Note: the PDK is modified. The flow below ran on IHP SG13G2 with a modified .lib file, in which the cells' delays, pin capacitances and power were randomly rescaled. The results are therefore not those of the original IHP SG13G2. The other PDK files (.lef, .gds, wire RC) are unchanged.

File: src/rtl/muldiv_unit.sv
// Multi-cycle MULT/MULTU/DIV/DIVU unit returning {hi_o, lo_o}.
// Define MULDIV_FAST_MUL_EN to replace the shift-add multiplier with a single-stage product.
module muldiv_unit #(
   parameter int unsigned WIDTH          = 32,
   parameter int unsigned DIV_RADIX_LOG2 = 1
) (
   input  logic             clk,
   input  logic             rst,
   input  logic             start_i,
   input  logic [1:0]       op_i,
   input  logic [WIDTH-1:0] operand_a_i,
   input  logic [WIDTH-1:0] operand_b_i,
   input  logic             flush_i,
   output logic             ready_o,
   output logic             busy_o,
   output logic             done_o,
   output logic [WIDTH-1:0] hi_o,
   output logic [WIDTH-1:0] lo_o
);

   localparam int unsigned CntW     = $clog2(WIDTH + 1);
   localparam int unsigned DivIters = WIDTH / DIV_RADIX_LOG2;
   localparam logic [CntW-1:0] MulLast = CntW'(WIDTH - 1);
   localparam logic [CntW-1:0] DivLast = CntW'(DivIters - 1);

   localparam logic [2:0] StIdle = 3'd0;
   localparam logic [2:0] StPrep = 3'd1;
   localparam logic [2:0] StCalc = 3'd2;
   localparam logic [2:0] StFix  = 3'd3;
   localparam logic [2:0] StDone = 3'd4;

   logic [2:0]       state_q, state_d;
   logic [1:0]       op_q;
   logic [WIDTH-1:0] a_q, b_q;
   logic [WIDTH-1:0] acc_hi_q, acc_lo_q;
   logic [CntW-1:0]  cnt_q;
   logic             neg_q_q, neg_r_q;
   logic [WIDTH-1:0] hi_q, lo_q;

   logic             is_div, is_signed, accept;
   logic [WIDTH-1:0] a_abs, b_abs;
   logic [WIDTH:0]   mul_sum;
   logic [WIDTH-1:0] div_rem, div_quo;
   logic [WIDTH:0]   div_trial;
   logic [2*WIDTH-1:0] mul_res;
   logic [WIDTH-1:0] fix_quo, fix_rem;

   assign is_div    = op_q[1];
   assign is_signed = ~op_q[0];
   assign ready_o   = (state_q == StIdle) || (state_q == StDone);
   assign busy_o    = (state_q == StPrep) || (state_q == StCalc) || (state_q == StFix);
   assign done_o    = (state_q == StDone);
   assign hi_o      = hi_q;
   assign lo_o      = lo_q;
   assign accept    = ready_o && start_i && !flush_i;

   assign a_abs = (is_signed && a_q[WIDTH-1]) ? -a_q : a_q;
   assign b_abs = (is_signed && b_q[WIDTH-1]) ? -b_q : b_q;

   // One shift-add step: {carry, hi, lo} shifted right after a conditional add.
   assign mul_sum = {1'b0, acc_hi_q} + (acc_lo_q[0] ? {1'b0, a_q} : {(WIDTH + 1){1'b0}});

   // Restoring divide: DIV_RADIX_LOG2 quotient bits per cycle. With b=0 every trial succeeds,
   // which yields q=all-ones and r=dividend without a special case.
   always_comb begin
      div_rem   = acc_hi_q;
      div_quo   = acc_lo_q;
      div_trial = '0;
      for (int i = 0; i < int'(DIV_RADIX_LOG2); i++) begin
         div_trial = {div_rem, div_quo[WIDTH-1]};
         div_quo   = {div_quo[WIDTH-2:0], 1'b0};
         if (div_trial >= {1'b0, b_q}) begin
            div_trial  = div_trial - {1'b0, b_q};
            div_quo[0] = 1'b1;
         end
         div_rem = div_trial[WIDTH-1:0];
      end
   end

   always_comb begin
`ifdef MULDIV_FAST_MUL_EN
      mul_res = {{WIDTH{1'b0}}, a_q} * {{WIDTH{1'b0}}, b_q};
`else
      mul_res = {acc_hi_q, acc_lo_q};
`endif
      if (neg_q_q) mul_res = -mul_res;
      fix_quo = neg_q_q ? -acc_lo_q : acc_lo_q;
      fix_rem = neg_r_q ? -acc_hi_q : acc_hi_q;
   end

   always_comb begin
      state_d = state_q;
      case (state_q)
         StIdle: if (accept) state_d = StPrep;
         StPrep: begin
            if (flush_i) state_d = StIdle;
`ifdef MULDIV_FAST_MUL_EN
            else if (!is_div) state_d = StFix;
`endif
            else state_d = StCalc;
         end
         StCalc: begin
            if (flush_i) state_d = StIdle;
            else if (cnt_q == (is_div ? DivLast : MulLast)) state_d = StFix;
         end
         StFix:  state_d = flush_i ? StIdle : StDone;
         StDone: state_d = accept ? StPrep : StIdle;
         default: state_d = StIdle;
      endcase
   end

   always_ff @(posedge clk or negedge rst) begin
      if (!rst) begin
         state_q  <= StIdle;
         op_q     <= '0;
         a_q      <= '0;
         b_q      <= '0;
         acc_hi_q <= '0;
         acc_lo_q <= '0;
         cnt_q    <= '0;
         neg_q_q  <= 1'b0;
         neg_r_q  <= 1'b0;
         hi_q     <= '0;
         lo_q     <= '0;
      end else begin
         state_q <= state_d;
         if (accept) begin
            op_q <= op_i;
            a_q  <= operand_a_i;
            b_q  <= operand_b_i;
         end
         case (state_q)
            StPrep: begin
               a_q      <= a_abs;
               b_q      <= b_abs;
               neg_q_q  <= is_signed && (a_q[WIDTH-1] ^ b_q[WIDTH-1]);
               neg_r_q  <= is_signed && a_q[WIDTH-1];
               acc_hi_q <= '0;
               acc_lo_q <= is_div ? a_abs : b_abs;
               cnt_q    <= '0;
            end
            StCalc: begin
               cnt_q <= cnt_q + CntW'(1);
               if (is_div) begin
                  acc_hi_q <= div_rem;
                  acc_lo_q <= div_quo;
               end else begin
                  acc_hi_q <= mul_sum[WIDTH:1];
                  acc_lo_q <= {mul_sum[0], acc_lo_q[WIDTH-1:1]};
               end
            end
            StFix: begin
               if (!flush_i) begin
                  hi_q <= is_div ? fix_rem : mul_res[2*WIDTH-1:WIDTH];
                  lo_q <= is_div ? fix_quo : mul_res[WIDTH-1:0];
               end
            end
            default: ;
         endcase
      end
   end

endmodule

File: config.mk
export PLATFORM = ihp-sg13g2
export DESIGN_NAME = muldiv_unit
export DESIGN_NICKNAME = d
export VERILOG_FILES = /design/src/rtl/muldiv_unit.sv
export SDC_FILE = /design/constraint.sdc
export NUM_CORES = 1
export LEC_CHECK = 0
export ABC_CLOCK_PERIOD_IN_PS = 3200
export BUFFER_PORTS_ARGS = -buffer_cell sg13g2_buf_4
export CAP_MARGIN = 20
export CORE_ASPECT_RATIO = 0.9
export CORE_MARGIN = 20
export CORE_UTILIZATION = 57
export DETAILED_ROUTE_END_ITERATION = 10
export LIB_FILES = /design/modified/sg13g2_stdcell_typ_1p20V_25C.lib
export PLACE_DENSITY_LB_ADDON = 0.15
export SETUP_SLACK_MARGIN = 0.02
export SLEW_MARGIN = 20
export SYNTH_ARGS = -nofsm -noshare
export SYNTH_HDL_FRONTEND = slang
export SYNTH_SLANG_ARGS = --single-unit
File: constraint.sdc
create_clock -name clk -period 3.2 [get_ports clk]
set_clock_uncertainty 0.05 [all_clocks]
set_input_delay 0.64 -clock clk [delete_from_list [all_inputs] [get_ports clk]]
set_output_delay 0.64 -clock clk [all_outputs]
set_load 0.1 [all_outputs]
File: ihp-sg13g2_excerpts/config.mk
# Some lines of ihp-sg13g2/config.mk
# A value set with ?= is a default, which the design's own settings replace.
export DONT_USE_CELLS += \
sg13g2_lgcp_1 \
sg13g2_sighold \
sg13g2_slgcp_1 \
sg13g2_dfrbp_2
export IO_PLACER_V ?= Metal2
export IO_PLACER_H ?= Metal3
export CORE_MARGIN ?= 17.5
export PLACE_DENSITY ?= 0.65
export MIN_ROUTING_LAYER    ?= Metal2
export MAX_ROUTING_LAYER    ?= Metal5
File: ihp-sg13g2_excerpts/tech.lef
# Some lines of ihp-sg13g2/lef/sg13g2_tech.lef
LAYER Metal1
  TYPE ROUTING ;
  DIRECTION HORIZONTAL ;
  PITCH 0.42 ;
  WIDTH 0.16 ;
END Metal1
LAYER Metal2
  TYPE ROUTING ;
  DIRECTION VERTICAL ;
  PITCH 0.48 ;
  WIDTH 0.20 ;
END Metal2
LAYER Metal3
  TYPE ROUTING ;
  DIRECTION HORIZONTAL ;
  PITCH 0.42 ;
  WIDTH 0.20 ;
END Metal3
LAYER Metal4
  TYPE ROUTING ;
  DIRECTION VERTICAL ;
  PITCH 0.48 ;
  WIDTH 0.20 ;
END Metal4
LAYER Metal5
  TYPE ROUTING ;
  DIRECTION HORIZONTAL ;
  PITCH 0.42 ;
  WIDTH 0.20 ;
END Metal5
# Some lines of ihp-sg13g2/lef/sg13g2_stdcell.lef
SITE CoreSite
  CLASS CORE ;
  SIZE 0.48 BY 3.78 ;
END CoreSite
File: ihp-sg13g2_excerpts/setRC.tcl
# Some lines of ihp-sg13g2/setRC.tcl
# kohm/um and pF/um, for estimates until the routed wires are extracted.
set_layer_rc -layer Metal2 -resistance 2.53519E-03 -capacitance 1.69121E-04
set_layer_rc -layer Metal3 -resistance 1.54329E-03 -capacitance 1.82832E-04
set_layer_rc -layer Metal4 -resistance 6.31424E-04 -capacitance 1.66454E-04
set_layer_rc -layer Metal5 -resistance 6.84051E-04 -capacitance 8.57431E-05
set_wire_rc -signal -resistance 2.07259E-03 -capacitance 1.73072E-04
set_wire_rc -clock -resistance 2.48603E-03 -capacitance 1.44812E-04
File: ihp-sg13g2_excerpts/modified/cells.lib
/* modified .lib: these are not the original PDK's values */
/* An excerpt, not the whole library; the values are the modified ones that the flow read. Cells:
   for some kinds of gate, the type with the most instances after synthesis (run 1). Some cells of
   the worst setup path after synthesis (run 1) are included. Some of that path's arcs have their
   delay table, with only the index points near the path's slews and loads. Further tables are
   examples, with their first few index points only. Everything else is left out. */
/* /design/modified/sg13g2_stdcell_typ_1p20V_25C.lib (modified) */
library (sg13g2_stdcell_typ_1p20V_25C) {
  delay_model : table_lookup;
  capacitive_load_unit (1,pf);
  leakage_power_unit : "1pW";
  time_unit : "1ns";
  voltage_unit : "1V";
  input_threshold_pct_fall : 50;
  input_threshold_pct_rise : 50;
  nom_voltage : 1.2;
  output_threshold_pct_fall : 50;
  output_threshold_pct_rise : 50;
  slew_lower_threshold_pct_fall : 20;
  slew_lower_threshold_pct_rise : 20;
  slew_upper_threshold_pct_fall : 80;
  slew_upper_threshold_pct_rise : 80;
  power_lut_template (POWER_7x7ds1) {
    variable_1 : input_transition_time;
    variable_2 : total_output_net_capacitance;
  }
  lu_table_template (TIMING_DELAY_7x7ds1) {
    variable_1 : input_net_transition;
    variable_2 : total_output_net_capacitance;
  }
  power_lut_template (passive_POWER_7x1ds1) {
    variable_1 : input_transition_time;
  }
  cell (sg13g2_a21oi_1) {
    area : 9.072;
    cell_leakage_power : 193.466;
    pin (Y) {
      direction : "output";
      function : "!((A1*A2)+B1)";
      timing () {
        related_pin : "A1";
        timing_sense : negative_unate;
        timing_type : combinational;
        cell_rise (TIMING_DELAY_7x7ds1) {
          index_1 ("0.0186, 0.0966");
          index_2 ("0.001, 0.0234");
          values ( \
            "0.064267, 0.244823", \
            "0.0995275, 0.289292" \
          );
        }
      }
    }
    pin (A1) {
      direction : "input";
      capacitance : 0.00235086;
    }
    pin (A2) {
      direction : "input";
      capacitance : 0.0023786;
    }
    pin (B1) {
      direction : "input";
      capacitance : 0.00224507;
    }
  }
  cell (sg13g2_and2_1) {
    area : 9.072;
    cell_leakage_power : 187.15;
    pin (X) {
      direction : "output";
      function : "(A*B)";
      timing () {
        related_pin : "A";
        timing_sense : positive_unate;
        timing_type : combinational;
        cell_rise (TIMING_DELAY_7x7ds1) {
          index_1 ("0.0186, 0.0966");
          index_2 ("0.001, 0.0234");
          values ( \
            "0.0908276, 0.185062", \
            "0.134927, 0.230496" \
          );
        }
      }
    }
    pin (A) {
      direction : "input";
      capacitance : 0.00223745;
    }
    pin (B) {
      direction : "input";
      capacitance : 0.00223179;
    }
  }
  cell (sg13g2_buf_1) {
    area : 7.2576;
    cell_leakage_power : 147.825;
    pin (X) {
      direction : "output";
      function : "A";
      timing () {
        related_pin : "A";
        timing_sense : positive_unate;
        timing_type : combinational;
        cell_fall (TIMING_DELAY_7x7ds1) {
          index_1 ("0.0186, 0.0966, 0.174");
          index_2 ("0.001, 0.0234, 0.039, 0.0648");
          values ( \
            "0.0853712, 0.174783, 0.231294, 0.324272", \
            "0.13848, 0.23026, 0.286878, 0.379931", \
            "0.170782, 0.264812, 0.321606, 0.414906" \
          );
        }
      }
    }
    pin (A) {
      direction : "input";
      capacitance : 0.00212759;
    }
  }
  cell (sg13g2_dfrbpq_1) {
    area : 48.9888;
    cell_leakage_power : 592.199;
    pin (Q) {
      direction : "output";
      function : "IQ";
      timing () {
        related_pin : "CLK";
        timing_sense : non_unate;
        timing_type : rising_edge;
        cell_fall (TIMING_DELAY_7x7ds1) {
          index_1 ("0.0186, 0.0966, 0.174");
          index_2 ("0.001, 0.0234");
          values ( \
            "0.154285, 0.209118", \
            "0.191894, 0.246853", \
            "0.217177, 0.272107" \
          );
        }
      }
    }
    pin (CLK) {
      direction : "input";
      capacitance : 0.00254811;
      internal_power () {
        rise_power (passive_POWER_7x1ds1) {
          index_1 ("0.0186, 0.0966, 0.174");
          values ( \
            "0.0117096, 0.0113001, 0.0113281" \
          );
        }
      }
    }
    pin (D) {
      direction : "input";
      capacitance : 0.00130605;
    }
    pin (RESET_B) {
      direction : "input";
      capacitance : 0.00467973;
    }
    ff (IQ,IQN) {
      clear : "RESET_B'";
      clocked_on : "CLK";
      next_state : "D";
    }
  }
  cell (sg13g2_inv_1) {
    area : 5.4432;
    cell_leakage_power : 111.516;
    pin (Y) {
      direction : "output";
      function : "!(A)";
      timing () {
        related_pin : "A";
        timing_sense : negative_unate;
        timing_type : combinational;
        cell_rise (TIMING_DELAY_7x7ds1) {
          index_1 ("0.0186, 0.0966");
          index_2 ("0.001, 0.0234");
          values ( \
            "0.0265285, 0.109517", \
            "0.0513851, 0.164319" \
          );
        }
      }
    }
    pin (A) {
      direction : "input";
      capacitance : 0.00226529;
    }
  }
  cell (sg13g2_mux2_1) {
    area : 18.144;
    cell_leakage_power : 386.752;
    pin (X) {
      direction : "output";
      function : "(!S*A0)+(S*A1)";
      timing () {
        related_pin : "A0";
        timing_sense : positive_unate;
        timing_type : combinational;
        cell_rise (TIMING_DELAY_7x7ds1) {
          index_1 ("0.0186, 0.0966");
          index_2 ("0.001, 0.0234");
          values ( \
            "0.0979808, 0.185564", \
            "0.142025, 0.230021" \
          );
        }
      }
    }
    pin (A0) {
      direction : "input";
      capacitance : 0.00261372;
    }
    pin (A1) {
      direction : "input";
      capacitance : 0.00271153;
    }
    pin (S) {
      direction : "input";
      capacitance : 0.00474729;
    }
  }
  cell (sg13g2_nand2_1) {
    area : 7.2576;
    cell_leakage_power : 85.3079;
    pin (Y) {
      direction : "output";
      function : "!(A*B)";
      timing () {
        related_pin : "A";
        timing_sense : negative_unate;
        timing_type : combinational;
        cell_rise (TIMING_DELAY_7x7ds1) {
          index_1 ("0.0186, 0.0966");
          index_2 ("0.001, 0.0234");
          values ( \
            "0.0231724, 0.0885975", \
            "0.0445797, 0.132103" \
          );
        }
      }
    }
    pin (A) {
      direction : "input";
      capacitance : 0.00245304;
    }
    pin (B) {
      direction : "input";
      capacitance : 0.0025314;
    }
  }
  cell (sg13g2_nor2_1) {
    area : 7.2576;
    cell_leakage_power : 148.433;
    pin (Y) {
      direction : "output";
      function : "!(A+B)";
      timing () {
        related_pin : "A";
        timing_sense : negative_unate;
        timing_type : combinational;
        cell_rise (TIMING_DELAY_7x7ds1) {
          index_1 ("0.0966, 0.174");
          index_2 ("0.0648, 0.108");
          values ( \
            "0.620066, 0.967985", \
            "0.659828, 1.00807" \
          );
        }
      }
      timing () {
        related_pin : "B";
        timing_sense : negative_unate;
        timing_type : combinational;
        cell_fall (TIMING_DELAY_7x7ds1) {
          index_1 ("0.3294, 0.6408, 1.263");
          index_2 ("0.0648, 0.108, 0.18");
          values ( \
            "0.475346, 0.629378, 0.861267", \
            "0.643917, 0.836741, 1.10614", \
            "0.889448, 1.15176, 1.49608" \
          );
        }
      }
    }
    pin (A) {
      direction : "input";
      capacitance : 0.0026758;
    }
    pin (B) {
      direction : "input";
      capacitance : 0.00256877;
    }
  }
  cell (sg13g2_o21ai_1) {
    area : 9.072;
    cell_leakage_power : 145.636;
    pin (Y) {
      direction : "output";
      function : "!((A1+A2)*B1)";
      timing () {
        related_pin : "A1";
        timing_sense : negative_unate;
        timing_type : combinational;
        cell_rise (TIMING_DELAY_7x7ds1) {
          index_1 ("0.0186, 0.0966");
          index_2 ("0.001, 0.0234, 0.039");
          values ( \
            "0.0681783, 0.2281, 0.337604", \
            "0.0972553, 0.261153, 0.370945" \
          );
        }
      }
      internal_power () {
        related_pin : "B1";
        rise_power (POWER_7x7ds1) {
          index_1 ("0.0186, 0.0966, 0.174");
          index_2 ("0.001, 0.0234");
          values ( \
            "0.00110473, 0.00143974", \
            "0.00100468, 0.00128577", \
            "0.00110141, 0.00119141" \
          );
        }
      }
    }
    pin (A1) {
      direction : "input";
      capacitance : 0.00360756;
    }
    pin (A2) {
      direction : "input";
      capacitance : 0.00357444;
    }
    pin (B1) {
      direction : "input";
      capacitance : 0.0034343;
    }
  }
  cell (sg13g2_or2_1) {
    area : 9.072;
    cell_leakage_power : 153.959;
    pin (X) {
      direction : "output";
      function : "(A+B)";
      timing () {
        related_pin : "A";
        timing_sense : positive_unate;
        timing_type : combinational;
        cell_rise (TIMING_DELAY_7x7ds1) {
          index_1 ("0.0186, 0.0966, 0.174");
          index_2 ("0.001, 0.0234, 0.039");
          values ( \
            "0.0586214, 0.127235, 0.172405", \
            "0.0972716, 0.166429, 0.211655", \
            "0.122197, 0.192259, 0.237441" \
          );
        }
      }
    }
    pin (A) {
      direction : "input";
      capacitance : 0.00212313;
    }
    pin (B) {
      direction : "input";
      capacitance : 0.00197552;
    }
  }
  cell (sg13g2_xnor2_1) {
    area : 14.5152;
    cell_leakage_power : 327.209;
    pin (Y) {
      direction : "output";
      function : "!(A^B)";
      timing () {
        related_pin : "A";
        timing_sense : non_unate;
        timing_type : combinational;
        cell_rise (TIMING_DELAY_7x7ds1) {
          index_1 ("0.0186, 0.0966, 0.174");
          index_2 ("0.001, 0.0234");
          values ( \
            "0.0745227, 0.255389", \
            "0.112255, 0.299459", \
            "0.135695, 0.337523" \
          );
        }
      }
      internal_power () {
        related_pin : "B";
        rise_power (POWER_7x7ds1) {
          index_1 ("0.0186, 0.0966");
          index_2 ("0.001, 0.0234, 0.039");
          values ( \
            "0.00811375, 0.00808003, 0.00789595", \
            "0.00776982, 0.00793062, 0.00789155" \
          );
        }
      }
    }
    pin (A) {
      direction : "input";
      capacitance : 0.00556557;
    }
    pin (B) {
      direction : "input";
      capacitance : 0.00503743;
    }
  }
}
Results with the modified .lib:
==> Use of the excerpt's cells after synthesis (run 1) <==
{ "synth_cells_by_type": {"columns": ["cell_type", "n", "total_area_um2"], "rows": [
  ["o21ai_1", 352, 3193.3],
  ["nand2_1", 272, 1974.1],
  ["buf_1", 227, 1647.5],
  ["dfrbpq_1", 205, 10042.7],
  ["xnor2_1", 194, 2815.9],
  ["a21oi_1", 185, 1678.3],
  ["nor2_1", 170, 1233.8],
  ["inv_1", 91, 495.3],
  ["mux2_1", 54, 979.8],
  ["and2_1", 48, 435.5],
  ["or2_1", 21, 190.5],
  ["types not in the excerpt (26)", 685, 7723.4],
  ["all cells", 2504, 32410.1]
]} }

==> Worst setup path after synthesis (run 1), arc by arc <==
Ideal clock, no wire load.
{ "synth_path_start": {"kind": "reg-to-output", "launch_clk_at_ns": 0.0000} }
{ "synth_path_arcs": {"columns": ["cell_type", "pins", "edges", "input_transition_ns", "fanout", "load_cap_pF", "arc_delay_ns", "t_out_ns"], "rows": [
  ["dfrbpq_1", "CLK -> Q", "rise -> fall", 0.0000, 1, 0.0021, 0.1480, 0.1480],
  ["buf_1", "A -> X", "fall -> fall", 0.0176, 4, 0.0092, 0.1174, 0.2654],
  ["buf_1", "A -> X", "fall -> fall", 0.0618, 10, 0.0242, 0.2084, 0.4738],
  ["nor2_1", "A -> Y", "fall -> rise", 0.1336, 3, 0.1049, 0.9623, 1.4361],
  ["nor2_1", "B -> Y", "rise -> fall", 1.2071, 1, 0.1000, 1.0760, 2.5121]
]} }
{ "synth_capture": {"arrival_time_ns": 2.5121, "required_ns": 2.5100, "slack_ns": -0.0021} }

Results with the modified .lib:
==> results, run 1 <==
- The leakage dissipation is 2.32 uW.
- Routability-driven placement finished with a final weighted congestion of 0.616.
- The max-fanout violation count is 0.
- The worst path in the final design needs a cycle of 3.15 ns, including I/O delays and setup.
- The final route contains 19.0k vias.
- The worst hold-check path type is register to register.
- The length of the first detailed-routing pass in iterations is 5.
- The routed design has 88700 um of wire.
- The largest area contributor in the synthesized netlist is sg13g2_dfrbpq_1.
- The number of cells produced by synthesis is 2504.
- The tap cell instance count is 0.
- The top-level port count is 137.
- In this run the clock root is driven by a sg13g2_buf_8.
- After detailed routing, the number of remaining DRC violations is 0.
- Walking the worst path, the cells encountered are buf_8 > buf_8 > a21oi_1 > nand3b_1 > nor4_1 > a21o_1 > a221oi_1 > buf_2 > o21ai_1 > buf_2 > nand2_1 > a21oi_2 > nor4_2 > xnor2_1 > mux2_1 > o21ai_1.
- For the worst setup path, the data required time is 3.57 ns.
- Yosys attributes the largest share of cell area to sg13g2_dfrbpq_1 31%, sg13g2_o21ai_1 9.9%, sg13g2_xnor2_1 8.7%.
- In this run the cell area of the synthesized design comes to 32400 um2.
- The worst-case clock buffer depth is 3.
- A synthesized cell averages 12.9 um2.
- By startpoint and endpoint, the worst setup path is classified as register to register.
- On the critical path, the stage with the largest delay is an instance of sg13g2_nor4_1.
- The remaining number of nets flagged by the antenna check after routing is 0.
- The HPWL after detailed placement is 71800 um.
- The average vias per placed instance is 6.84.
- The worst setup path is launched from a register.
- VDD sags by at most 8.89 mV.
- The via count of the first global-routing pass is 18.3k.
- In the final layout, the share of cells above drive strength 1 is 0.113.
- The synthesized netlist net count is 2574.
- The initial antenna violation count was 0.
- The average wire per cell in the routed design is 31.9 um.
- The aggregate global-route resource usage is 0.146.
- The area after detailed placement is 34600 um2.
- The largest incremental delay on the critical path is 0.29 ns.
- The number of placed instances, taps included, is 2715.
- Derived from the worst setup path, the maximum achievable clock frequency is 317 MHz.
- The synthesis warning total is 1.
- The final core area utilization is 0.660.
- Clock tree synthesis found a total of 205 sinks.
- Of the post-synthesis cell area, the dominant cell type holds 0.310.
- The die span in x is 291 um.
- For the pin with the worst max-slew slack, the measured transition is 0.987 ns.
- The maximum number of pins on one net before global-route repair is 9.
- The final-report hold violation count is 0.
- The first global-routing pass estimated 131000 um of wire.
- Setup repair after global routing could not meet its margin everywhere.
- The arrival time of data at the critical path endpoint is 3.52 ns.
- The DRC violation total after the first TritonRoute iteration is 1517.
- For this run, the number of standard cells in the final layout without fillers is 2782.
- The initialized floorplan defines 59 standard-cell rows.
- Measured along the y axis, the die boundary spans 266 um.
- The period utilization is 0.986.
- The power density relative to cell area is 403 nW/um2.
- Counting flops and latches in the post-synthesis netlist gives 205.
- The number of setup violations in the final report is 0.
- Across all register-to-register paths, the minimum setup slack is 0.05 ns.
- The final layout contains 2851 nets.
- The area inside the core boundary is 56000 um2.
- The sequential fraction of the synthesis area is 0.310.
- The floorplan step defined a die boundary enclosing 77600 um2.
- The tool flagged a number of max-cap violations equal to 0.
- The number of distinct library cell variants in the gate-level netlist after synthesis is 37.
- The number of pins with negative max-slew slack in the final report is 0.
- 0 antenna diodes ended up in the layout.
- The starting density of the core is 0.579.
- Summed over all layers, the global routing overflow is 0.
- The kind of end point of the critical path is a register.
- The quantity of I/O buffers inserted on ports is 136.
- TritonCTS built the clock tree.
- The largest fanout of any net on the critical path is 7.
- From synthesis to final layout, the design area changed by 13.9%.
- The worst slew margin relative to its limit is 0.606.
- Hold timing on the final database bottoms out at a slack of 0.240 ns.
- After clock tree synthesis, the clock-pin slew on the worst setup and hold paths is 0.05 ns.
- The H-tree depth is 2.
- The setup total negative slack is 0 ns.
- The later pin in the worst-skew pair is clocked with a latency of 0.55 ns.
- The run finished with clean final reports.
- The number of clock buffers added by TritonCTS is 31.
- Summing all non-filler instances in the final layout gives an area of 36900 um2.
## per-layer routing
metal   GRT usage  wire length, um  up-vias
Metal2      0.324            38700     8868
Metal1          -                -     9187
Metal3      0.257            43300      949
Metal5    0.00133              529        -
Metal4    0.00751             6110       31
## cells in the final DEF (no fill, tap or decap), drive strengths merged
master / n
a21o: 38
a21oi: 190
a221oi: 48
a22oi: 61
and2: 48
and3: 12
and4: 9
buf: 620
dfrbpq: 205
inv: 98
mux2: 54
mux4: 1
nand2: 274
nand2b: 44
nand3: 105
nand3b: 9
nand4: 28
nor2: 171
nor2b: 33
nor3: 71
nor4: 33
o21ai: 352
or2: 21
or3: 16
or4: 8
xnor2: 194
xor2: 39
## cells by family (layout without fill, tap and decap cells)
family / after synthesis / count (layout) / synth area share
AOI/OAI and AO/OA: 689 / 689 / 0.209
xor gates and xnor gates: 233 / 233 / 0.104
buffers and inverters: 440 / 718 / 0.109
DFF: 205 / 205 / 0.310
muxes: 55 / 55 / 0.0314
and+or+nand+nor: 882 / 882 / 0.236
## final cells by class
cell class | count | area, um2
multi-input cells | 1859 | 19100
fillers | 2880 | 19100
flip-flops and latches | 205 | 10100
repair buffers | 586 | 5800
clock buffers | 34 | 1410
inverters | 98 | 553
## final timing paths
| kind | from | to | depth (start not counted) |
|---|---|---|---|
| max in group asynchronous | rst | acc_lo_q[2]$_DFFE_PN0P_ | 4 |
| setup reg to reg | acc_lo_q[0]$_DFFE_PN0P_ | acc_hi_q[26]$_DFFE_PN0P_ | 16 |
| min in group asynchronous | rst | a_q[24]$_DFFE_PN0P_ | 2 |
| hold / removal | lo_o[21]$_DFFE_PN0P_ | lo_o[21]$_DFFE_PN0P_ | 2 |
| hold reg to reg | lo_o[21]$_DFFE_PN0P_ | lo_o[21]$_DFFE_PN0P_ | 2 |
| setup / recovery | acc_lo_q[0]$_DFFE_PN0P_ | acc_hi_q[26]$_DFFE_PN0P_ | 16 |
## registers in the layout (all words and copies together) (netlist names), 3 cells and up
name,flops
hi_o,32
cnt_q,6
a_q,32
b_q,32
lo_o,32
acc_hi_q,32
state_q,3
acc_lo_q,32
## worst max-delay path: cells and delay by family, from the launching register on
kind	cells	cell delay, ns
AO/OA/AOI/OAI	6	0.86
buffers and inverters	4	0.77
AND/OR/NAND/NOR	4	0.74
flip-flops	1	0.24
multiplexers	1	0.18
XOR/XNOR	1	0.17
## per-stage QoR
step / setup WS (ns) / total power (uW)
global route: -0.158 / 15500
detailed placement: -0.202 / 12100
floorplan: 0.166 / 10200
CTS: -0.0159 / 14400
finish: 0.0458 / 14900
global placement: -0.203 / 11900
## where the power goes
part           switching [uW]  total (uW)  internal (uW)
Clock                     760        2350           1590
Combinational            4420        7020           2600
Sequential                640        5510           4870
Total                    5820       14900           9060
## cells in the mapped netlist
cell type / number
sg13g2_nor2_1: 170
sg13g2_and4_1: 9
sg13g2_nor2_2: 1
sg13g2_a21oi_1: 185
sg13g2_nand4_1: 28
sg13g2_or2_1: 21
sg13g2_and2_1: 48
sg13g2_nor3_2: 4
sg13g2_xor2_1: 39
sg13g2_a221oi_1: 48
sg13g2_o21ai_1: 352
sg13g2_or4_1: 8
sg13g2_and3_1: 12
sg13g2_nand3b_1: 9
sg13g2_buf_2: 73
sg13g2_buf_1: 227
sg13g2_buf_4: 36
sg13g2_a22oi_1: 61
sg13g2_a21o_1: 38
sg13g2_nand2b_1: 44
sg13g2_mux2_1: 54
sg13g2_nor2b_1: 33
sg13g2_nor3_1: 67
sg13g2_a21oi_2: 5
sg13g2_inv_2: 6
sg13g2_or3_1: 16
sg13g2_nand2_1: 272
sg13g2_nor4_1: 25
sg13g2_buf_8: 6
sg13g2_dfrbpq_1: 205
sg13g2_nand2_2: 2
sg13g2_inv_1: 91
sg13g2_nor4_2: 8
sg13g2_xnor2_1: 194
sg13g2_inv_4: 1
sg13g2_nand3_1: 105
sg13g2_mux4_1: 1
## repair_timing
action,CTS,global route
resized for setup,11,96
setup buffers,8,26
pin swaps,6,62
hold buffers,0,0
endpoints found under the setup margin,13,76
No activity file was read; power rests on OpenSTA's default activity.
==> run 2: changes to the inputs <==
--- a/config.mk
+++ b/config.mk
@@ -5,12 +5,13 @@
 export SDC_FILE = /design/constraint.sdc
 export NUM_CORES = 1
 export LEC_CHECK = 0
+export ABC_AREA = 1
 export ABC_CLOCK_PERIOD_IN_PS = 3200
 export BUFFER_PORTS_ARGS = -buffer_cell sg13g2_buf_4
 export CAP_MARGIN = 20
 export CORE_ASPECT_RATIO = 0.9
 export CORE_MARGIN = 20
-export CORE_UTILIZATION = 57
+export CORE_UTILIZATION = 56
 export DETAILED_ROUTE_END_ITERATION = 10
 export LIB_FILES = /design/modified/sg13g2_stdcell_typ_1p20V_25C.lib
 export PLACE_DENSITY_LB_ADDON = 0.15
Results with the modified .lib:
==> results, run 2 <==
- The flow ran to the end, but the final reports show violations.
- The checks that failed: negative setup slack.
- The wire length the detailed router placed on Metal2 is 37100 um.
- Summed over all nets, wire length on Metal4 after detailed routing comes to 5240 um.
- The CTS root buffer is sg13g2_buf_8.
- The worst setup margin is -0.790 ns.
- In this run the worst hold path is classified as register to register.
- sg13g2_dfrbpq_1 takes more of the synthesized area than any other cell.
- The register-to-register setup slack is -0.79 ns.
- In this run the static leakage power is 1.84 uW.
- The capturing element of the worst setup path is hi_o[22]$_DFFE_PN0P_.
- In this run the worst setup path begins at acc_lo_q[1]$_DFFE_PN0P_.
- The top cell types in the final layout, fill and taps aside, are 577 x sg13g2_nand2_1, 463 x sg13g2_buf_1, 369 x sg13g2_o21ai_1.
- The die extent in y is 257 um.
- In the final layout, the share of cells above drive strength 1 is 0.137.
- The share of total power dissipated in the clock network is 0.146.
- The proportion of total power due to net switching is 0.381.
- The overall routed net length is 76000 um.
- The post-route minimum period is 3.99 ns.
- The worst-case hold slack is 0.244 ns.
- In this run the tool buffered the top-level ports with 136 buffer cells.
- The average vias per placed instance is 6.03.
- For this run, design rule violations remaining after detail routing come to 0.
- TritonCTS built the clock tree.
- In the detailed route, the total length drawn on Metal3 is 33500 um.
- Clock tree synthesis inserted a total of 31 buffers.
- The count of nets left with antenna violations once routing finished came out at 0.
- The first detailed-routing pass ran for 5 iterations.
- The maximum achievable frequency is 251 MHz.
- The average cell area after synthesis is 11.8 um2.
- CTS built an H-tree with a depth of 2.
- The via count of the first global-routing pass is 17.5k.
- The wire-length estimate of the detail-placed layout is 59000 um.
- The total net switching power is 6090 uW.
- The area after detailed placement is 32400 um2.
- Relative to the synthesized area, the layout overhead comes to 22.4%.
- Of the synthesized area, sequential elements account for 0.343.
- The worst register-to-register path ends at hi_o[22]$_DFFE_PN0P_.
- The number of buffers inserted for hold repair after clock tree synthesis is 0.
- For this design the top-level I/O count stands at 137.
- For the pin with the worst max-slew slack, the measured transition is 0.841 ns.
- The initial antenna violation count is 0.
- The tap cell instance count is 0.
- The final weighted congestion in routability-driven placement is 0.534.
- The final-report hold violation count is 0.
- The flip-flop and latch count after synthesis is 205.
- By instance count, the leading cell after synthesis is sg13g2_nand2_1.
- Across every metal layer, demand over resource in global routing totals 0.137.
- The most common cell after layout, fill and taps aside is sg13g2_nand2_1.
- Summing over every cut layer, the via total after detailed routing is 17.9k.
- The number of nets in the finished design is 3037.
- Clock latency on the worst-skew pair, taken at its later pin, is 0.54 ns.
- The core region is 50900 um2.
- The internal power component is 9890 uW.
- The commonest register cell after synthesis is sg13g2_dfrbpq_1.
- The DRC violation total after the first TritonRoute iteration is 1249.
- The largest incremental delay on the critical path is 0.33 ns.
- The synthesized netlist net count is 2553.
- The peak ir drop on the vdd network is 21.8 mV.
- The die span in x is 281 um.
- The cell area that synthesis handed to floorplanning was 29300 um2.
- Setup violations remaining at the end of the flow were counted as 90.
- The commonest cells after synthesis are 655 x sg13g2_nand2_1, 369 x sg13g2_o21ai_1, 341 x sg13g2_inv_1.
- The largest fanout of any net on the critical path is 4.
- The fraction of synthesized cell area taken by the top area cell type is 0.343.
- The clock input transition at the sequential cells of the worst setup and hold paths is 0.05 ns.
- The worst slew margin relative to its limit is 0.665.
- At the placement stage, the worst setup path has a slack of -0.667 ns.
- The share of total power dissipated in combinational logic is 0.512.
- The number of distinct library cell variants in the gate-level netlist after synthesis is 33.
- The period utilization is 1.25.
- For the worst flop-to-flop path, the logic depth is 23.
- The kind of start point of the critical path is a register.
- For this configuration, the core starts out at a cell density of 0.575.
- The max-fanout violation count came to 0.
- STA puts the critical path data arrival time at 4.34 ns.
- The relative contribution of sequential cells to total power is 0.341.
- The number of cells produced by synthesis is 2483.
- The required time of the critical path is 3.55 ns.
- The critical path class is register to register.
- Entering global routing, the biggest net connects 9 pins.
- After detailed routing, the average wire length per cell comes to 25.6 um.
- The power density relative to cell area is 446 nW/um2.
- The tool flagged a number of max-cap violations equal to 0.
- Traced cell by cell, the critical path runs through inv_8 > nand4_1 > inv_2 > nand3_1 > nand3b_1 > nand3b_1 > nand3b_1 > nand3b_1 > nand3b_1 > nand3b_1 > nand3b_1 > nand3b_1 > nand3b_1 > nand3b_1 > nor2_2 > nand2_2 > nor2_2 > nand3_1 > o21ai_1 > buf_2 > nand4_1 > xnor2_1 > o21ai_1.
- For this run the aggregate overflow at the end of global routing stands at 0.
- By instance count, the cell type seen most on the critical path is sg13g2_nand3b_1.
- The worst setup path is captured at a register.
- For the final routed database, the setup TNS stands at -44.83 ns.
- After floorplanning, the core was divided into 56 placement rows.
- The number of diodes added for antenna fixing is 0.
- For this run, the number of Yosys warnings is 1.
- The clock passes through at most 3 buffers.
- Counting every sink on the clock net gives 205.
- The wire length of the first global-routing pass is 118000 um.
- The slowest stage of the critical path is the sg13g2_o21ai_1 cell.
- Setup repair after global routing could not meet its margin everywhere.
- The number of pins with negative max-slew slack in the final report was 0.
- The die covers 72200 um2.
- The worst reg2reg path startpoint is acc_lo_q[1]$_DFFE_PN0P_.
- Yosys attributes the largest share of cell area to sg13g2_dfrbpq_1 34%, sg13g2_nand2_1 16%, sg13g2_o21ai_1 11%.
- Once layout is done, the placed cells without fillers occupy 35800 um2.
==> run 2: power groups by stage <==
stage	Clock, uW	Sequential [uW]	Combinational [uW]
after floorplan	0	5860	4440
after global placement	0	5450	6800
after detailed placement	0	5460	6940
after CTS	2340	5430	7560
after global routing	2440	5530	8920
final	2340	5460	8190
==> run 2: worst max-delay path: cells and delay by family, from the launching register on <==
kind                   cells  cell delay (ns)
AO/OA/AOI/OAI              2             0.43
XOR/XNOR                   1             0.24
AND/OR/NAND/NOR           17             2.53
buffers and inverters      3             0.38
flip-flops                 1             0.21
==> run 2: worst min-delay path by stage <==
stage	slack [ns]	end	startpoint	cells past startpoint
after global placement	0.23	lo_o[15]$_DFFE_PN0P_	lo_o[15]$_DFFE_PN0P_	2
after global routing	0.25	op_q[0]$_DFFE_PN0P_	op_i[0]	3
after detailed placement	0.23	lo_o[18]$_DFFE_PN0P_	lo_o[18]$_DFFE_PN0P_	2
final	0.24	lo_o[14]$_DFFE_PN0P_	lo_o[14]$_DFFE_PN0P_	2
after floorplan	0.23	acc_hi_q[29]$_DFFE_PN0P_	acc_hi_q[29]$_DFFE_PN0P_	2
after CTS	0.24	op_q[0]$_DFFE_PN0P_	op_i[0]	3
==> run 2: kinds of logic (layout without fill, tap and decap cells) <==
logic type | count (synthesis) | count (layout) | share of synthesized area
muxes | 2 | 2 | 0.00124
xor gates and xnor gates | 131 | 131 | 0.0649
DFF | 205 | 205 | 0.343
and+or+nand+nor | 1070 | 1070 | 0.293
AOI/OAI and AO/OA | 484 | 484 | 0.163
buffers and inverters | 591 | 1076 | 0.135
==> run 2: what timing repair did <==
| action | 4_1_cts | 5_1_grt |
|---|---|---|
| setup buffers | 185 | 51 |
| pin swaps | 34 | 94 |
| gates resized for setup | 68 | 125 |
| endpoints found under the setup margin | 92 | 114 |
==> run 2: metrics by stage <==
| stage | power, uW | std cells | util |
|---|---|---|---|
| 3_3_place_gp | 12200 | 2782 | 0.637 |
| 6_report | 16000 | 2968 | 0.704 |
| 4_1_cts | 15300 | 2999 | 0.697 |
| 5_1_grt | 16900 | 2968 | 0.704 |
| 3_5_place_dp | 12400 | 2782 | 0.637 |
| 2_1_floorplan | 10300 | 2483 | - |
==> run 2: cell type report <==
type                            count  area [um2]
Clock buffer                       34        1410
Fill cell                        2560       15100
Inverter                          378        2220
Multi-Input combinational cell   1687       15600
Sequential cell                   205       10100
Timing Repair Buffer              664        6520
==> run 2: metal layers <==
metal	vias up	GRT usage	share of wire
Metal5	-	0	0.0014
Metal4	13	0.00793	0.069
Metal3	820	0.215	0.44
Metal2	8101	0.339	0.49
Metal1	8964	-	-
==> run 3: changes to the inputs <==
--- a/config.mk
+++ b/config.mk
@@ -6,13 +6,13 @@
 export NUM_CORES = 1
 export LEC_CHECK = 0
 export ABC_AREA = 1
-export ABC_CLOCK_PERIOD_IN_PS = 3200
-export BUFFER_PORTS_ARGS = -buffer_cell sg13g2_buf_4
+export ABC_CLOCK_PERIOD_IN_PS = 4400
 export CAP_MARGIN = 20
 export CORE_ASPECT_RATIO = 0.9
 export CORE_MARGIN = 20
-export CORE_UTILIZATION = 56
+export CORE_UTILIZATION = 62
 export DETAILED_ROUTE_END_ITERATION = 10
+export DONT_BUFFER_PORTS = 1
 export LIB_FILES = /design/modified/sg13g2_stdcell_typ_1p20V_25C.lib
 export PLACE_DENSITY_LB_ADDON = 0.15
 export SETUP_SLACK_MARGIN = 0.02
==> constraint.sdc (replaced) <==
create_clock -name clk -period 4.4 [get_ports clk]
set_clock_uncertainty 0.05 [all_clocks]
set_input_delay 0.88 -clock clk [delete_from_list [all_inputs] [get_ports clk]]
set_output_delay 0.88 -clock clk [all_outputs]
set_load 0.1 [all_outputs]
Results with the modified .lib:
==> results, run 3 (synthesized netlist as in run 2, its figures left out) <==
- The flow ran to the end, and the final reports show no timing, DRC or antenna violations.
- The final-report hold violation count is 0.
- The total of max-cap violations is 0.
- For this design the top-level I/O count stands at 137.
- The Metal2 track utilization from global routing is 0.314.
- Along the worst path, the maximum fanout reaches 5.
- The startpoint identified for the worst register-to-register timing path is acc_lo_q[1]$_DFFE_PN0P_.
- The critical path class is register to register.
- In the post-route analysis, the smallest setup slack over all paths is 0.248 ns.
- The critical path's top delay family is simple AND/OR/NAND/NOR gates.
- Row generation in the floorplan step produced 53 rows.
- The power density relative to cell area is 337 nW/um2.
- The total DRC errors in the routed layout is 0.
- The setup total negative slack is 0 ns.
- The signal on the critical path passes through inv_8 > nand4_1 > inv_2 > nand3_1 > nand3b_1 > nand3b_1 > nand3b_1 > nand3b_1 > nand3b_1 > nand3b_1 > nand3b_1 > nand3b_1 > nand3b_1 > nand3b_1 > nor2_2 > nand2_2 > nor2_2 > nand3_1 > o21ai_1 > buf_2 > nand4_1 > o21ai_1 > nand3_1 > nand2_1.
- The routing usage on Metal4 is 0.00491.
- The detail route stage leaves a number of antenna-violating nets equal to 0.
- The worst setup path is captured at a register.
- The worst hold path startpoint is acc_lo_q[30]$_DFFE_PN0P_.
- The required time of the critical path is 4.76 ns.
- The register-to-register setup slack is 0.25 ns.
- Once layout is complete, the utilization of the core stands at 0.661.
- The area inside the core boundary is 45900 um2.
- The max-fanout violation count is 0.
- The overall routed net length is 67800 um.
- Setup repair after global routing could not meet its margin everywhere.
- The final layout contains 2559 nets.
- STA classifies the critical path startpoint as a register.
- The number of diodes added for antenna fixing is 0.
- The area of the die is 66300 um2.
- The wire length of the first global-routing pass is 104000 um.
- The fraction of layout cells with a size suffix above 1 is 0.0418.
- The largest incremental delay on the critical path is 0.27 ns.
- The slowest library cell on the worst path is sg13g2_o21ai_1.
- Dividing the detail-routed wire length by the instance count gives 27.2 um.
- CTS saw 205 sinks.
- At the placement stage, the worst setup path has a slack of -0.0450 ns.
- Routability-driven placement finished with a final weighted congestion of 0.519.
- TritonCTS built the clock tree.
- For this configuration, the core starts out at a cell density of 0.639.
- Input and output buffers added on the ports amount to 0.
- At the pin with the least slew margin, the transition time is 1.05 ns.
- The most common cell after layout, fill and taps aside is sg13g2_nand2_1.
- The HPWL after detailed placement is 53700 um.
- Across all hold checks on the routed design, the worst slack comes to 0.266 ns.
- Entering global routing, the biggest net connects 206 pins.
- For hold timing, the worst endpoint is acc_lo_q[30]$_DFFE_PN0P_.
- For this run, global-route usage on Metal3 was measured as 0.213.
- The clock passes through at most 3 buffers.
- After the flow finishes, the layout carries non-filler instances totaling 2490.
- The worst slew margin relative to its limit is 0.582.
- The min-delay analysis places its worst path in the category register to register.
- The maximum achievable frequency is 241 MHz.
- The number of cells on the worst reg-to-reg path is 24.
- After filler insertion, the fill cell instance count of the layout stands at 2466.
- The tap cell instance count is 0.
- The final route contains 15.8k vias.
- After global routing the overflow that remains totals 0.
- In the finished design, the share of the clock period the worst path needs comes to 0.944.
- The die is 269 um wide.
- The H-tree depth is 2.
- The initial antenna violation count is 0.
- The number of placed instances, taps included is 2429.
- The via count of the first global-routing pass is 15.1k.
- Counting instances, the worst hold path has a depth of 2.
- The tree is rooted in a sg13g2_buf_8.
- The number of pins with negative max-slew slack in the final report is 0.
- The layer with the highest usage after global routing is Metal2.
- The most frequent cell on the critical path is sg13g2_nand3b_1.
- The clock network latency to the later pin of the worst-skew pair is 0.54 ns.
- In this run, CTS created clock tree buffers numbering 31.
- In the layout the commonest cells are 654 x sg13g2_nand2_1, 369 x sg13g2_o21ai_1, 338 x sg13g2_inv_1.
- The leakage dissipation is 1.78 uW.
- The area overhead of the layout relative to synthesis is 3.57%.
- Tracing the worst setup path back leads to its startpoint at acc_lo_q[1]$_DFFE_PN0P_.
- The first routing iteration left 1179 violations.
- The average vias per placed instance is 6.35.
- For this run, the detailed router's first-pass iteration total came to 4.
- The number of setup violations in the final report is 0.
- The smallest clock period supported by the final layout is computed as 4.15 ns.
- In the global route stage, overall resource usage came out at 0.130.
- The capture point of the worst reg-to-reg path is hi_o[29]$_DFFE_PN0P_.
- The peak ir drop on the vdd network is 7.46 mV.
- Data arrives at the worst endpoint at 4.51 ns.
- The die is 246 um tall.
- The number of buffers and inverters on the critical path is 3.
- Clock-pin slew was measured on the worst setup and hold paths at 0.05 ns.
-- run 3: cell count changes in the layout (fill, tap and decap cells not counted), sizes merged --
cell / change
buf: -478
-- run 3: where the power goes --
part / switching, uW / total (uW) / internal (uW)
combinational: 2430 / 3960 / 1520
clock: 548 / 1700 / 1150
sequential: 990 / 4550 / 3560
-- run 3: worst max-delay path by stage --
| stage | endpoint | slack [ns] | cells past startpoint |
|---|---|---|---|
| CTS | hi_o[29]$_DFFE_PN0P_ | 0.11 | 24 |
| floorplan | hi_o[21]$_DFFE_PN0P_ | -0.02 | 36 |
| global route | hi_o[29]$_DFFE_PN0P_ | -0.06 | 24 |
| global placement | hi_o[26]$_DFFE_PN0P_ | 0.08 | 28 |
| detailed placement | hi_o[10]$_DFFE_PN0P_ | -0.04 | 26 |
| finish | hi_o[29]$_DFFE_PN0P_ | 0.25 | 24 |
-- run 3: area by class of cell --
class / count / area, um2 / area share
Clock buffer: 34 / 1410 / 0.0465
Multi-Input combinational cell: 1687 / 15300 / 0.505
Sequential cell: 205 / 10000 / 0.331
Inverter: 378 / 2150 / 0.0709
Timing Repair Buffer: 186 / 1420 / 0.0466
-- run 3: repair_timing --
| action | in CTS | in global routing |
|---|---|---|
| setup endpoints to repair | 13 | 65 |
| resized for setup | 1 | 24 |
| cloned | 0 | 0 |
| pin swaps | 1 | 8 |
| hold buffers | 0 | 0 |
| setup buffers | 1 | 26 |
-- run 3: layer usage --
layer   wire length [um]  vias up
Metal5               210        -
Metal3             30500      635
Metal2             33000     7166
Metal1                 -     7997
Metal4              4090       24
-- run 3: metrics by stage --
step | power (uW) | area, um2
after floorplan | 7490 | 29300
after global placement | 8260 | 28600
after detailed placement | 8360 | 28600
after CTS | 10100 | 30100
after global routing | 10800 | 30300
final | 10200 | 30300
-- run 3: worst min-delay path, delay by kind of cell (launching register included) --
family	cells	cell delay (ns)
flops	1	0.18
simple gates	2	0.10
